### src/rtl/word_gather.sv
// Serial-in/parallel-out width converter: gathers up to N IN_W-bit words into one OUT_W-bit word.
// Latency: out_valid rises the cycle after the closing accept; sustains one input word per cycle.
// Backpressure: in_ready is high while filling and follows out_ready while a gathered word is held.
//
// Ports:
//   clk, rst              clock and synchronous active-high reset
//   in_valid/in_ready     input word handshake; in_data is the word, in_last closes a group early
//   out_valid/out_ready   gathered word handshake; out_data holds word k at [k*IN_W +: IN_W]
//   out_last              group was closed by in_last
//   out_count             number of valid words in out_data (1..N)
module word_gather #(
    parameter int IN_W = 32,
    parameter int N    = 4,
    localparam int OUT_W = IN_W * N,
    localparam int CW    = $clog2(N + 1)
) (
    input  logic             clk,
    input  logic             rst,
    input  logic             in_valid,
    output logic             in_ready,
    input  logic [IN_W-1:0]  in_data,
    input  logic             in_last,
    output logic             out_valid,
    input  logic             out_ready,
    output logic [OUT_W-1:0] out_data,
    output logic             out_last,
    output logic [CW-1:0]    out_count
);

    typedef enum logic [0:0] {
        FILL = 1'b0,
        HOLD = 1'b1
    } state_t;

    localparam logic [CW-1:0] LAST_IDX = CW'(N - 1);
    localparam logic [CW-1:0] ONE      = CW'(1);

    state_t          state;
    logic [CW-1:0]   idx;

    // While holding, a new word may only enter when the held word leaves in
    // the same cycle, so the next group starts without a bubble.
    always_comb begin
        in_ready = 1'b0;
        if (!rst) begin
            in_ready = (state == FILL) ? 1'b1 : out_ready;
        end
    end

    // out_data doubles as the gather buffer; it is zeroed whenever a group
    // leaves so that unfilled slots of a short group always read 0.
    always_ff @(posedge clk) begin
        if (rst) begin
            state     <= FILL;
            idx       <= '0;
            out_valid <= 1'b0;
            out_data  <= '0;
            out_last  <= 1'b0;
            out_count <= '0;
        end else begin
            case (state)
                FILL: begin
                    if (in_valid) begin
                        for (int k = 0; k < N; k++) begin
                            if (int'(idx) == k) begin
                                out_data[k*IN_W +: IN_W] <= in_data;
                            end
                        end
                        if (idx == LAST_IDX || in_last) begin
                            state     <= HOLD;
                            out_valid <= 1'b1;
                            out_count <= idx + ONE;
                            out_last  <= in_last;
                            idx       <= '0;
                        end else begin
                            idx <= idx + ONE;
                        end
                    end
                end
                HOLD: begin
                    if (out_ready) begin
                        if (in_valid) begin
                            // Consume and accept together: the new word seeds slot 0.
                            out_data <= {{(OUT_W-IN_W){1'b0}}, in_data};
                            idx      <= ONE;
                            if (in_last) begin
                                // Single-word group closes immediately; stay in HOLD.
                                out_count <= ONE;
                                out_last  <= 1'b1;
                            end else begin
                                state     <= FILL;
                                out_valid <= 1'b0;
                                out_count <= '0;
                                out_last  <= 1'b0;
                            end
                        end else begin
                            state     <= FILL;
                            out_valid <= 1'b0;
                            out_data  <= '0;
                            out_count <= '0;
                            out_last  <= 1'b0;
                            idx       <= '0;
                        end
                    end
                end
                default: state <= FILL;
            endcase
        end
    end

endmodule
### config.mk
export PLATFORM = ihp-sg13g2
export DESIGN_NAME = word_gather
export DESIGN_NICKNAME = d
export VERILOG_FILES = /design/src/rtl/word_gather.sv
export SDC_FILE = /design/constraint.sdc
export NUM_CORES = 1
export LEC_CHECK = 0
export BUFFER_PORTS_ARGS = -buffer_cell sg13g2_buf_2
export CORE_MARGIN = 20
export CORE_UTILIZATION = 40
export DETAILED_ROUTE_END_ITERATION = 8
export HOLD_SLACK_MARGIN = 0.08
export PLACE_DENSITY = 0.65
export SYNTH_ARGS = -nofsm -noshare
export SYNTH_HDL_FRONTEND = slang
export SYNTH_SLANG_ARGS = --single-unit
export TNS_END_PERCENT = 5
### constraint.sdc
create_clock -name clk -period 1.1 [get_ports clk]
set_input_delay 0.22 -clock clk [delete_from_list [all_inputs] [get_ports clk]]
set_output_delay 0.22 -clock clk [all_outputs]
set_load 0.02 [all_outputs]
Word-level counts from Yosys, hierarchy flattened. Index checks and enable logic that the tools add are counted.

Add/subtract/negate cells: 1. Eq/ne operators: 12. Muxes and demuxes: 37. Bitwise gates (word level): 1. Reductions and logical operators: 9.

Operators with widths (number): 128-bit two-way mux (2); 128-bit one-hot mux with 2 select lines (1); 32-bit two-way mux (5); 3-bit two-way mux (7); 1-bit two-way mux (17); 3-bit AND reduction (5); 3-bit one-hot mux with 2 select lines (2); 2-bit by 1-bit != test with 1-bit output (second input constant) (5); 3-bit by 2-bit == test with 1-bit output (second input constant) (2); 3-bit == test (second input constant) (2); 1-bit one-hot mux with 2 select lines (3); 2-bit != test (second input constant) (2); 4-bit AND reduction (1); 3-bit by 1-bit adder with 3-bit output (second input constant) (1); 3-bit logical NOT (1); 3-bit != test (second input constant) (1); 2-bit AND reduction (1); 1-bit logical OR (1); 1-bit NOT (1).

Bits in registers: 137. Bits of input ports: 37.

Depth between registers and ports, before layout. Gate-level depths: netlist (run 1).

Word-level depth: 5. Gate-level depth with buffers: 8.

Worst setup path before layout (run 1). OpenSTA, ideal clock, no wires.

Path type: input to register. Start point: input port in_valid. End point: register out_data[52]. Library setup time: 128 ps. Data arrival time: 944 ps. Slack: 27 ps. Stages: 7. Path buffers: 3. Cells stage by stage: buf_8 -> nand2b_1 -> buf_4 -> nor4_2 -> buf_8 -> nand2_2 -> a21oi_2.

Cells in the longest elaborated chain, start to end: 2.

Ends and longest elaborated chain: from (decl) (RTL line 19) `input logic in_valid,`; 2-bit != test (no source line); 3-bit AND reduction (no source line); to (signal, indexed assignment) (RTL line 66) `out_data[k*IN_W +: IN_W] <= in_data;`; to (signal assigned) (RTL line 84) `out_data <= {{(OUT_W-IN_W){1'b0}}, in_data};`; to (decl) (RTL line 25) `output logic [OUT_W-1:0] out_data,`.

No other way between the ends. A chain may end at the register's enable or synchronous reset.

Worst setup path after layout (run 1).
Start point: register state. End point: register out_data[100].

Cells in the longest elaborated chain, start to end: 3. Elaborated cells on any way between the ends: 6.

Ends and longest elaborated chain: from (decl) (RTL line 38) `state_t state;`; from (signal assigned) (RTL line 54) `state <= FILL;`; from (signal assigned) (RTL line 70) `state <= HOLD;`; from (signal assigned) (RTL line 91) `state <= FILL;`; 1-bit NOT; 2-bit != test (no source line) / 2-bit by 1-bit != test with 1-bit output (equally long branches); 3-bit AND reduction (no source line).

Several ways; a longest one is shown, not always the timed one.

==> results.py, run 1 <==
metrics = {
    "run_status": {
        "outcome": "finished, violations left",
        "violations": "fanout limit, setup timing",
    },
    "clocking": {
        "clk_path_buf_depth": 3,
        "cts_hold_buf": 0,
        "numCtsBuffers": 49,
        "clkLatencyLatePin_ns": 0.37,
        "root_buffer": "buf_8",
        "htree_levels": 5,
        "clock_sinks": 137,
        "cts.clk_slew.worst_paths_ns": 0.03,
        "cts_tree": "done",
    },
    "floorplanning": {
        "die_area_um2": 46000,
        "die_w_um": 214,
        "core_um2": 29600,
        "tap_cells": 0,
        "fp.dieH_um": 214,
        "num_rows": 45,
        "io_pins": 171,
        "floorplan.initialDensity_pct": 41.1,
    },
    "run": {
        "drv_cap": 0,
    },
    "synth": {
        "synthSimpleGateAreaFrac_pct": 21.7,
        "synthDistinctLibCells": 27,
        "synthMuxAreaShare_pct": 9.54,
        "ys_warn_count": 1,
        "syn_inst": 643,
        "ys.flop_type": "dfrbpq_1",
        "synth_top_area_share_pct": 55.1,
        "synth-seq-area-share_pct": 55.1,
        "synth_seq_cells": 137,
        "synth.largest_area_cell": "dfrbpq_1",
        "synth_comb_area_leader": "simple AND/OR/NAND/NOR gates",
        "synthXorXnorAreaFrac_pct": 0.119,
        "syn_area_um2": 12200,
        "synth.avg_cell_area_um2": 18.9,
        "synthTopCellsByArea": "dfrbpq_1 55%, mux2_1 9.5%, nor2b_1 7.5%, nand3_1 5.1%, a21oi_2 3.6%",
        "synth_compound_area_share_pct": 7.74,
    },
    "routing": {
        "route.metal3.wl_um": 12800,
        "avgViaCountPerCell": 5.01,
        "dr.pass1.iters": 4,
        "drt-total-wl_um": 28200,
        "vias": 5533,
        "post_drt_wl_per_cell_um": 25.6,
        "wl_metal4_um": 248,
        "drt_iter0_drc": 179,
        "drc": 0,
        "ant_nets": 0,
        "wl_metal2_um": 15200,
    },
    "sta": {
        "drv_fanout": 1,
        "fmax_mhz": 832,
        "hold_slack_ns": 0.116,
        "drv_slew": 0,
        "setup_ws_ns": -0.102,
        "post-route-period-util_pct": 109,
        "hold_viol_final": 0,
        "tightestPinTransition_ns": 0.211,
        "slew_headroom_pct": 91.6,
        "finalSetupViolCount": 73,
        "rsz0062_at_grt": "yes",
        "clock_skew_ns": 0.00542,
        "fin_crit_ns": 1.20,
    },
    "grt": {
        "grt_overflow": 0,
        "grt_usage_pct": 8.24,
        "grt_max_degree": 17,
        "antenna_found_initial": 0,
        "first_global_vias": 6004,
        "grt_pass1_wl_um": 42600,
    },
    "critical_path": {
        "critPathMaxStageDelay_ns": 0.19,
        "cpMostUsedCell": "buf_2",
        "endpoint_kind": "flop",
        "cpMaxStageDelayCell": "dfrbpq_2",
        "r2r_cells": 10,
        "crit_chain": "buf_8 > buf_1 > buf_8 > nand2_2 > o21ai_1 > buf_2 > buf_2 > buf_2 > mux2_1 > nor2b_1",
        "required_ns": 1.35,
        "path_max_fanout": 6,
        "startpoint_type": "flop",
        "worstPathArrival_ns": 1.45,
        "critical_path_class": "reg2reg",
    },
    "place": {
        "hpwl_um": 22200,
        "dpl_cell_area_um2": 15600,
        "dp_cells": 1027,
        "post-place-ws_ns": -0.117,
        "gp_congestion": 0.534,
        "port_buffers": 170,
    },
    "power_and_ir_drop": {
        "power_density_nw_per_um2": 817,
        "peakVddDrop_mv": 83.5,
        "p_leak_nw": 886,
    },
    "final_layout": {
        "diodes": 0,
        "drive_gt1_share_pct": 34.6,
        "final_area_um2": 17600,
        "final_core_util_pct": 59.4,
        "area_growth_pct": 44.7,
        "final_nets": 1135,
        "layoutNonFillerInstCount": 1105,
        "fill_cells": 1570,
    },
    "hold_path": {
        "hold_depth": 3,
        "hold_path.class": "in2reg",
    },
}
[cells in the final DEF, fill, tap and decap left out, types with 5 or more instances in the layout]
cell	n
buf_2	205
tiehi	137
dfrbpq_1	135
nor2b_1	98
buf_1	72
nand3_1	69
mux2_1	64
buf_8	60
a21oi_1	38
nand2_1	37
a21oi_2	35
nand2_2	32
and2_1	32
buf_4	21
buf_16	20
inv_1	13
nor2_1	5
o21ai_1	5
[cell usage after synthesis (4+ instances only)]
master,number
a21oi_1,43
a21oi_2,30
and2_1,32
buf_1,30
buf_2,15
buf_4,7
buf_8,9
dfrbpq_1,137
inv_1,4
mux2_1,64
nand2_1,39
nand2_2,30
nand2b_1,5
nand3_1,69
nor2_1,6
nor2b_1,101
o21ai_1,5
[power breakdown]
group          total [mW]  internal (mW)  switching (mW)
Clock                6.17           4.33            1.84
Combinational        1.19          0.598           0.593
Sequential           7.03           6.97          0.0559
[flip-flops by register name (all words and copies together), names as in the netlist]
| name | flops |
|---|---|
| idx | 3 |
| state | 1 |
| out_valid | 1 |
| out_last | 1 |
| out_count | 3 |
| out_data | 128 |
[metal layers]
metal   vias up  part of all wire (%)  track usage, %
Metal5        -                 0.025               0
Metal4        2                  0.88               0
Metal3       55                    45            13.6
Metal2     2422                    54            20.1
Metal1     3054                     -               -
[metrics by stage]
| step | power, mW | setup TNS (ns) |
|---|---|---|
| final | 14.4 | -3.50 |
| after global routing | 14.8 | -9.50 |
| after CTS | 14.4 | -1.38 |
| after detailed placement | 8.19 | -7.86 |
| after global placement | 8.18 | -5.42 |
| after floorplan | 7.75 | 0 |
[cell type report]
cell class	count	area, um2	share of cell area (%)
clock inverters	9	49.0	0.278
flip-flops and latches	137	6720	38.1
repair buffers	329	3510	19.9
tie cells	137	994	5.65
inverters	4	21.8	0.124
clock buffers	49	1500	8.54
multi-input cells	440	4820	27.4
[critical path, delay by kind of cell, from the launching register on]
kind | cells | cell delay, ns
buffers and inverters | 6 | 0.56
flip-flops | 1 | 0.19
multiplexers | 1 | 0.16
AND/OR/NAND/NOR | 2 | 0.13
AO/OA/AOI/OAI | 1 | 0.05
[worst paths after layout]
path	start	end	slack, ns
worst max-delay path	state	out_data[100]	-0.10
worst min-delay path	in_data[23]	out_data[23]	0.12
worst max register to register	state	out_data[100]	-0.10
worst min register to register	out_count[2]	out_count[2]	0.30
[logic make-up (layout without fill, tap and decap cells)]
| family | Yosys count | in the layout |
|---|---|---|
| AOI/OAI and AO/OA | 84 | 84 |
| xor gates and xnor gates | 1 | 1 |
| buffers and inverters | 65 | 391 |
| DFF | 137 | 137 |
| muxes | 64 | 64 |
| other | 1 | 137 |
| and+or+nand+nor | 291 | 291 |
[timing repair]
action                     4_1_cts  5_1_grt
resized for setup               18       42
setup buffers                   13        8
pin swaps                        2       20
setup endpoints to repair       63      130
(Power assumes the default switching activity.)
==> run 2, diff against run 1 <==
ABC_AREA = 1   (was default)
PLACE_DENSITY = 0.66   (was 0.65)
==> run 2 against run 1 <==
  * The run still ends with fanout limit, setup timing unresolved
  * First-iteration DRC count is 29% higher
  * Final cell count is 1.1% lower
  * Non-clock buffer count is 11 higher
  * Global-route usage is 0.56 points higher
  * Sequential power is 3.8% higher
  * Clock skew is 0.014 ns higher
  * Sequential share of layout area is 0.78 points higher
==> results.py, run 2 <==
metrics = {
    "synth": {
        "synth_top_area_share_pct": 59.9,
        "ys_top_cells_by_count": "139 x a21oi_1, 137 x dfrbpq_1, 98 x o21ai_1",
        "synth.largest_area_cell": "dfrbpq_1",
        "syn_area_um2": 11200,
        "synth_comb_area_leader": "compound AO/OA/AOI/OAI gates",
        "synth.avg_cell_area_um2": 18.4,
        "synthTopCellsByArea": "dfrbpq_1 60%, a21oi_1 11%, o21ai_1 7.9%, nand2_1 5.0%, buf_8 4.2%",
        "synthMuxAreaShare_pct": 0,
        "syn_inst": 609,
        "yosysMostFrequentCell": "a21oi_1",
        "synth-seq-area-share_pct": 59.9,
        "synth_seq_cells": 137,
        "synthDistinctLibCells": 24,
        "synthXorXnorAreaFrac_pct": 0,
        "ys_warn_count": 1,
        "synth_compound_area_share_pct": 19.8,
        "synthSimpleGateAreaFrac_pct": 12.5,
        "ys.flop_type": "dfrbpq_1",
    },
    "power_and_ir_drop": {
        "peakVddDrop_mv": 11.7,
        "pwr-share-clk_pct": 40.7,
        "combPwrFrac_pct": 11.1,
        "p_total_mw": 15.2,
        "p_leak_nw": 772,
        "p_sw_mw": 2.89,
        "power.sequential.fraction_pct": 48.1,
        "power_density_nw_per_um2": 879,
        "p_int_mw": 12.3,
        "p_sw_share_pct": 19.1,
    },
    "routing": {
        "drc": 0,
        "wl_metal2_um": 15500,
        "route.metal3.wl_um": 13100,
        "post_drt_wl_per_cell_um": 26.7,
        "dr.pass1.iters": 4,
        "vias": 5722,
        "drt-total-wl_um": 29200,
        "drt_iter0_drc": 231,
        "wl_metal4_um": 651,
        "ant_nets": 0,
        "top_layer_used": "Metal4",
        "avgViaCountPerCell": 5.24,
    },
    "sta": {
        "tns_ns": -1.19,
        "post-route-period-util_pct": 104,
        "rsz0062_at_grt": "yes",
        "setup_ws_ns": -0.0483,
        "clock_skew_ns": 0.0190,
        "finalSetupViolCount": 77,
        "hold_slack_ns": 0.181,
        "fin_crit_ns": 1.15,
        "drv_slew": 0,
        "hold_viol_final": 0,
        "drv_fanout": 1,
        "fmax_mhz": 871,
        "slew_headroom_pct": 91.3,
        "tightestPinTransition_ns": 0.219,
    },
    "run": {
        "drv_cap": 0,
    },
    "final_layout": {
        "final_nets": 1123,
        "final_core_util_pct": 63.6,
        "largest_reg_flops": 128,
        "final_cell_mix": "188 x buf_2, 137 x tiehi, 134 x dfrbpq_1, 110 x a21oi_1, 98 x o21ai_1",
        "largest_registers": "out_data: 128 flops, idx: 3 flops, out_count: 3 flops",
        "area_growth_pct": 54.0,
        "top_register": "out_data",
        "drive_gt1_share_pct": 33.4,
        "mostFrequentLayoutCell": "buf_2",
        "diodes": 0,
    },
    "grt": {
        "antenna_found_initial": 0,
        "grt_usage_pct": 8.81,
        "first_global_vias": 5918,
        "grt_overflow": 0,
        "grt_max_degree": 17,
        "grt_pass1_wl_um": 41800,
    },
    "run_status": {
        "outcome": "finished, violations left",
        "violations": "fanout limit, setup timing",
    },
    "floorplanning": {
        "io_pins": 171,
        "fp.dieH_um": 207,
        "die_area_um2": 43000,
        "core_um2": 27200,
        "die_w_um": 207,
        "num_rows": 43,
        "tap_cells": 0,
        "floorplan.initialDensity_pct": 41.3,
    },
    "critical_path": {
        "path_max_fanout": 5,
        "endpoint_kind": "flop",
        "worstPathArrival_ns": 1.39,
        "required_ns": 1.35,
        "critical_path_class": "reg2reg",
        "startpoint_type": "flop",
    },
    "place": {
        "post-place-ws_ns": -0.0841,
        "gp_congestion": 0.538,
        "hpwl_um": 22300,
        "port_buffers": 170,
    },
    "clocking": {
        "clock_sinks": 137,
        "clk_path_buf_depth": 3,
        "htree_levels": 5,
        "root_buffer": "buf_8",
        "clkLatencyLatePin_ns": 0.38,
        "cts.clk_slew.worst_paths_ns": 0.03,
        "numCtsBuffers": 49,
        "cts_tree": "done",
    },
    "hold_path": {
        "hold_path.class": "in2reg",
    },
}
run 2: worst paths after layout:
kind / end / start / cells after the start / slack (ns)
max: out_data[98] / state / 11 / -0.05
min: out_data[65] / rst / 4 / 0.18
max reg2reg: out_data[98] / state / 11 / -0.05
min reg2reg: out_count[2] / out_count[2] / 2 / 0.30
run 2: area by class of cell:
class / count / area [um2]
multi-input cells: 400 / 3790
fillers: 1342 / 9890
inverters: 21 / 185
flip-flops and latches: 137 / 6720
clock inverters: 9 / 49.0
tie cells: 137 / 994
clock buffers: 49 / 1500
repair buffers: 340 / 4020
run 2: worst max-delay path: stages, from the launching register on:
cell and delay, ns:
dfrbpq_2 0.23, inv_8 0.04, nand2_2 0.07, buf_1 0.10, nand2_2 0.05, inv_4 0.04, a21oi_2 0.08, buf_8 0.10
buf_8 0.08, buf_2 0.09, o21ai_1 0.07, a21oi_1 0.08
run 2: per-layer routing:
layer,GRT usage [%],up-vias
Metal1,-,3005
Metal2,21.2,2635
Metal3,14.5,82
Metal4,0.209,0
Metal5,0,-
run 2: what timing repair did:
action                                  4_1_cts  5_1_grt
endpoints found under the setup margin      100      124
pin swaps                                     2       14
hold buffers                                 33        0
hold endpoints to repair                     44        0
setup buffers                                 7       12
resized for setup                            20       72
run 2: cells by family after synthesis:
kind of cell | after synthesis
AO/OA/AOI/OAI | 242
other | 1
AND/OR/NAND/NOR | 158
flip-flops | 137
buffers and inverters | 71
run 2: power by group through the flow:
stage	sequential, mW	combinational (mW)	clock [mW]
floorplan	7.49	0.660	0
global placement	7.34	1.38	0
detailed placement	7.35	1.40	0
CTS	7.30	1.51	6.21
global route	7.32	1.83	6.47
finish	7.30	1.69	6.18
run 2: metrics by stage:
stage          std cells  area [um2]
4_1_cts             1082       16600
6_report            1093       17300
2_1_floorplan        745       12200
3_5_place_dp         984       14300
5_1_grt             1093       17300
3_3_place_gp         984       14300
==> run 3, diff against run 2 <==
--- a/config.mk
+++ b/config.mk
@@ -8,4 +8,5 @@
 export ABC_AREA = 1
 export BUFFER_PORTS_ARGS = -buffer_cell sg13g2_buf_2
+export CORE_ASPECT_RATIO = 0.5
 export CORE_MARGIN = 20
 export CORE_UTILIZATION = 40
@@ -16,3 +17,3 @@
 export SYNTH_HDL_FRONTEND = slang
 export SYNTH_SLANG_ARGS = --single-unit
-export TNS_END_PERCENT = 5
+export TNS_END_PERCENT = 10
==> constraint.sdc (replaced) <==
create_clock -name clk -period 1.1 [get_ports clk]
set_input_delay 0.22 -clock clk [delete_from_list [all_inputs] [get_ports clk]]
set_output_delay 0.22 -clock clk [all_outputs]
set_load 0.01 [all_outputs]
==> run 3 against run 2 <==
  * The flow finishes with violations (fanout limit)
  * Clock power about the same
  * Maximum frequency increased by 4.7%
  * Setup slack improved by 0.051 ns
  * Sequential power about the same
  * Die area rose by 1.9%
  * Register-to-register slack better by 0.05 ns
  * Final cell count barely moved
  * First-iteration DRC count increased by 10%
  * Non-clock buffer count fell by 1
  * Sequential share of layout area rose by 1.0 points
==> results.py, run 3 (same netlist as run 2, synthesis figures left out) <==
metrics = {
    "clocking": {
        "numCtsBuffers": 49,
        "clkLatencyLatePin_ns": 0.37,
        "clock_sinks": 137,
        "cts.clk_slew.worst_paths_ns": 0.02,
        "clk_path_buf_depth": 3,
        "cts_tree": "done",
        "htree_levels": 5,
        "root_buffer": "buf_8",
    },
    "sta": {
        "setup_ws_ns": 0.00288,
        "drv_slew": 0,
        "drv_fanout": 1,
        "fin_crit_ns": 1.10,
        "tightestPinTransition_ns": 0.206,
        "finalSetupViolCount": 0,
        "fmax_mhz": 911,
        "post-route-period-util_pct": 99.7,
        "clock_skew_ns": 0.00520,
        "hold_viol_final": 0,
        "rsz0062_at_grt": "yes",
        "slew_headroom_pct": 91.8,
    },
    "place": {
        "post-place-ws_ns": -0.174,
        "dpl_cell_area_um2": 14400,
        "port_buffers": 170,
        "hpwl_um": 22900,
        "gp_congestion": 0.517,
    },
    "floorplanning": {
        "die_area_um2": 43800,
        "fp.dieH_um": 158,
        "die_w_um": 277,
        "floorplan.initialDensity_pct": 41.9,
        "tap_cells": 0,
        "num_rows": 30,
        "io_pins": 171,
        "core_um2": 26800,
    },
    "critical_path": {
        "worstPathArrival_ns": 0.88,
        "critical_path_class": "reg2out",
        "r2r_start": "state",
        "startpoint_type": "flop",
        "endpoint_kind": "output pin",
        "required_ns": 0.88,
        "path_max_fanout": 5,
        "cp-startpoint": "state",
    },
    "power_and_ir_drop": {
        "pwr-share-clk_pct": 41.4,
        "p_sw_share_pct": 18.4,
        "p_leak_nw": 760,
        "power.sequential.fraction_pct": 48.8,
        "power_density_nw_per_um2": 889,
        "peakVddDrop_mv": 14.0,
        "combPwrFrac_pct": 9.8,
        "p_int_mw": 12.2,
        "p_sw_mw": 2.76,
    },
    "grt": {
        "grt_usage_pct": 8.77,
        "grt_use_metal3_pct": 13.0,
        "grt_pass1_wl_um": 43300,
        "grt_overflow": 0,
        "grt-busiest-layer": "Metal2",
        "antenna_found_initial": 0,
        "gr-usage-metal4_pct": 0,
        "grt_max_degree": 17,
        "first_global_vias": 6004,
        "gr-usage-metal2_pct": 23.4,
    },
    "final_layout": {
        "final_cell_mix": "200 x buf_2, 137 x tiehi, 136 x a21oi_1, 134 x dfrbpq_1, 98 x o21ai_1",
        "final_nets": 1122,
        "final_core_util_pct": 62.8,
        "top_register": "out_data",
        "multi_input_area_um2": 3640,
        "area_growth_pct": 50.0,
        "fill_cells": 1357,
        "regArea_um2": 6720,
        "largest_registers": "out_data: 128 flops, idx: 3 flops, out_count: 3 flops",
        "diodes": 0,
        "drive_gt1_share_pct": 31.3,
        "largest_reg_flops": 128,
        "mostFrequentLayoutCell": "buf_2",
        "final_area_um2": 16800,
    },
    "run_status": {
        "outcome": "finished, violations left",
        "violations": "fanout limit",
    },
    "routing": {
        "dr.pass1.iters": 4,
        "post_drt_wl_per_cell_um": 26.9,
        "ant_nets": 0,
        "drt-total-wl_um": 29300,
        "drt_iter0_drc": 254,
        "vias": 5741,
        "avgViaCountPerCell": 5.26,
        "drc": 0,
    },
    "hold_path": {
        "hold_path.class": "in2reg",
        "min_from": "rst",
    },
    "run": {
        "drv_cap": 0,
    },
}
-- run 3: cell count changes in the layout (fill, tap and decap cells not counted), moves of 2 or more --
cell	delta
a21oi_1	+26
a21oi_2	-26
buf_2	+12
buf_1	-7
buf_16	-7
buf_4	+3
buf_8	-2
-- run 3: area by class of cell --
type                       count  area share, %
sequential                   137           39.9
clock buffer                  49           8.94
clock inverter                 9          0.291
tie                          137           5.91
multi-input combinational    400           21.7
inverter                      21          0.928
timing repair buffer         339           22.3
-- run 3: timing repair --
action                     CTS  global route
gates cloned                 0             0
setup buffers                6             1
hold endpoints to repair    34             0
setup endpoints to repair   98           111
resized for setup           14            35
hold buffers                33             0
pin swaps                    4             5
-- run 3: worst max-delay path, stage by stage (launching register included) --
cell and delay [ns]:
dfrbpq_2 0.22, buf_2 0.11, a21oi_1 0.08, buf_2 0.10
-- run 3: power groups by stage --
| stage | Sequential, mW | Clock [mW] | Combinational (mW) |
|---|---|---|---|
| after floorplan | 7.38 | 0 | 0.660 |
| after global placement | 7.34 | 0 | 1.27 |
| after detailed placement | 7.35 | 0 | 1.30 |
| after CTS | 7.30 | 6.24 | 1.40 |
| after global routing | 7.32 | 6.49 | 1.60 |
| final | 7.30 | 6.19 | 1.47 |
-- run 3: path summary, 6_finish.rpt --
path,end,slack [ns],cells after the start
max,in_ready,0.003,3
min,out_data[40],0.12,3
max reg2reg,out_data[85],0.003,10
min reg2reg,out_data[108],0.28,2
-- run 3: routing by layer --
metal	vias up	wire, um
Metal1	2998	-
Metal2	2631	16800
Metal3	110	11900
Metal4	2	598
Metal5	-	35
-- run 3: per-stage QoR --
step | std cells | setup TNS [ns] | power, mW | hold slack (ns)
2_1_floorplan | 745 | 0 | 8.04 | 0.291
3_3_place_gp | 993 | -1.97 | 8.62 | 0.278
3_5_place_dp | 994 | -3.83 | 8.65 | 0.282
4_1_cts | 1091 | -0.0214 | 14.9 | 0.0884
5_1_grt | 1092 | -1.68 | 15.4 | 0.0990
6_report | 1092 | 0 | 15.0 | 0.116
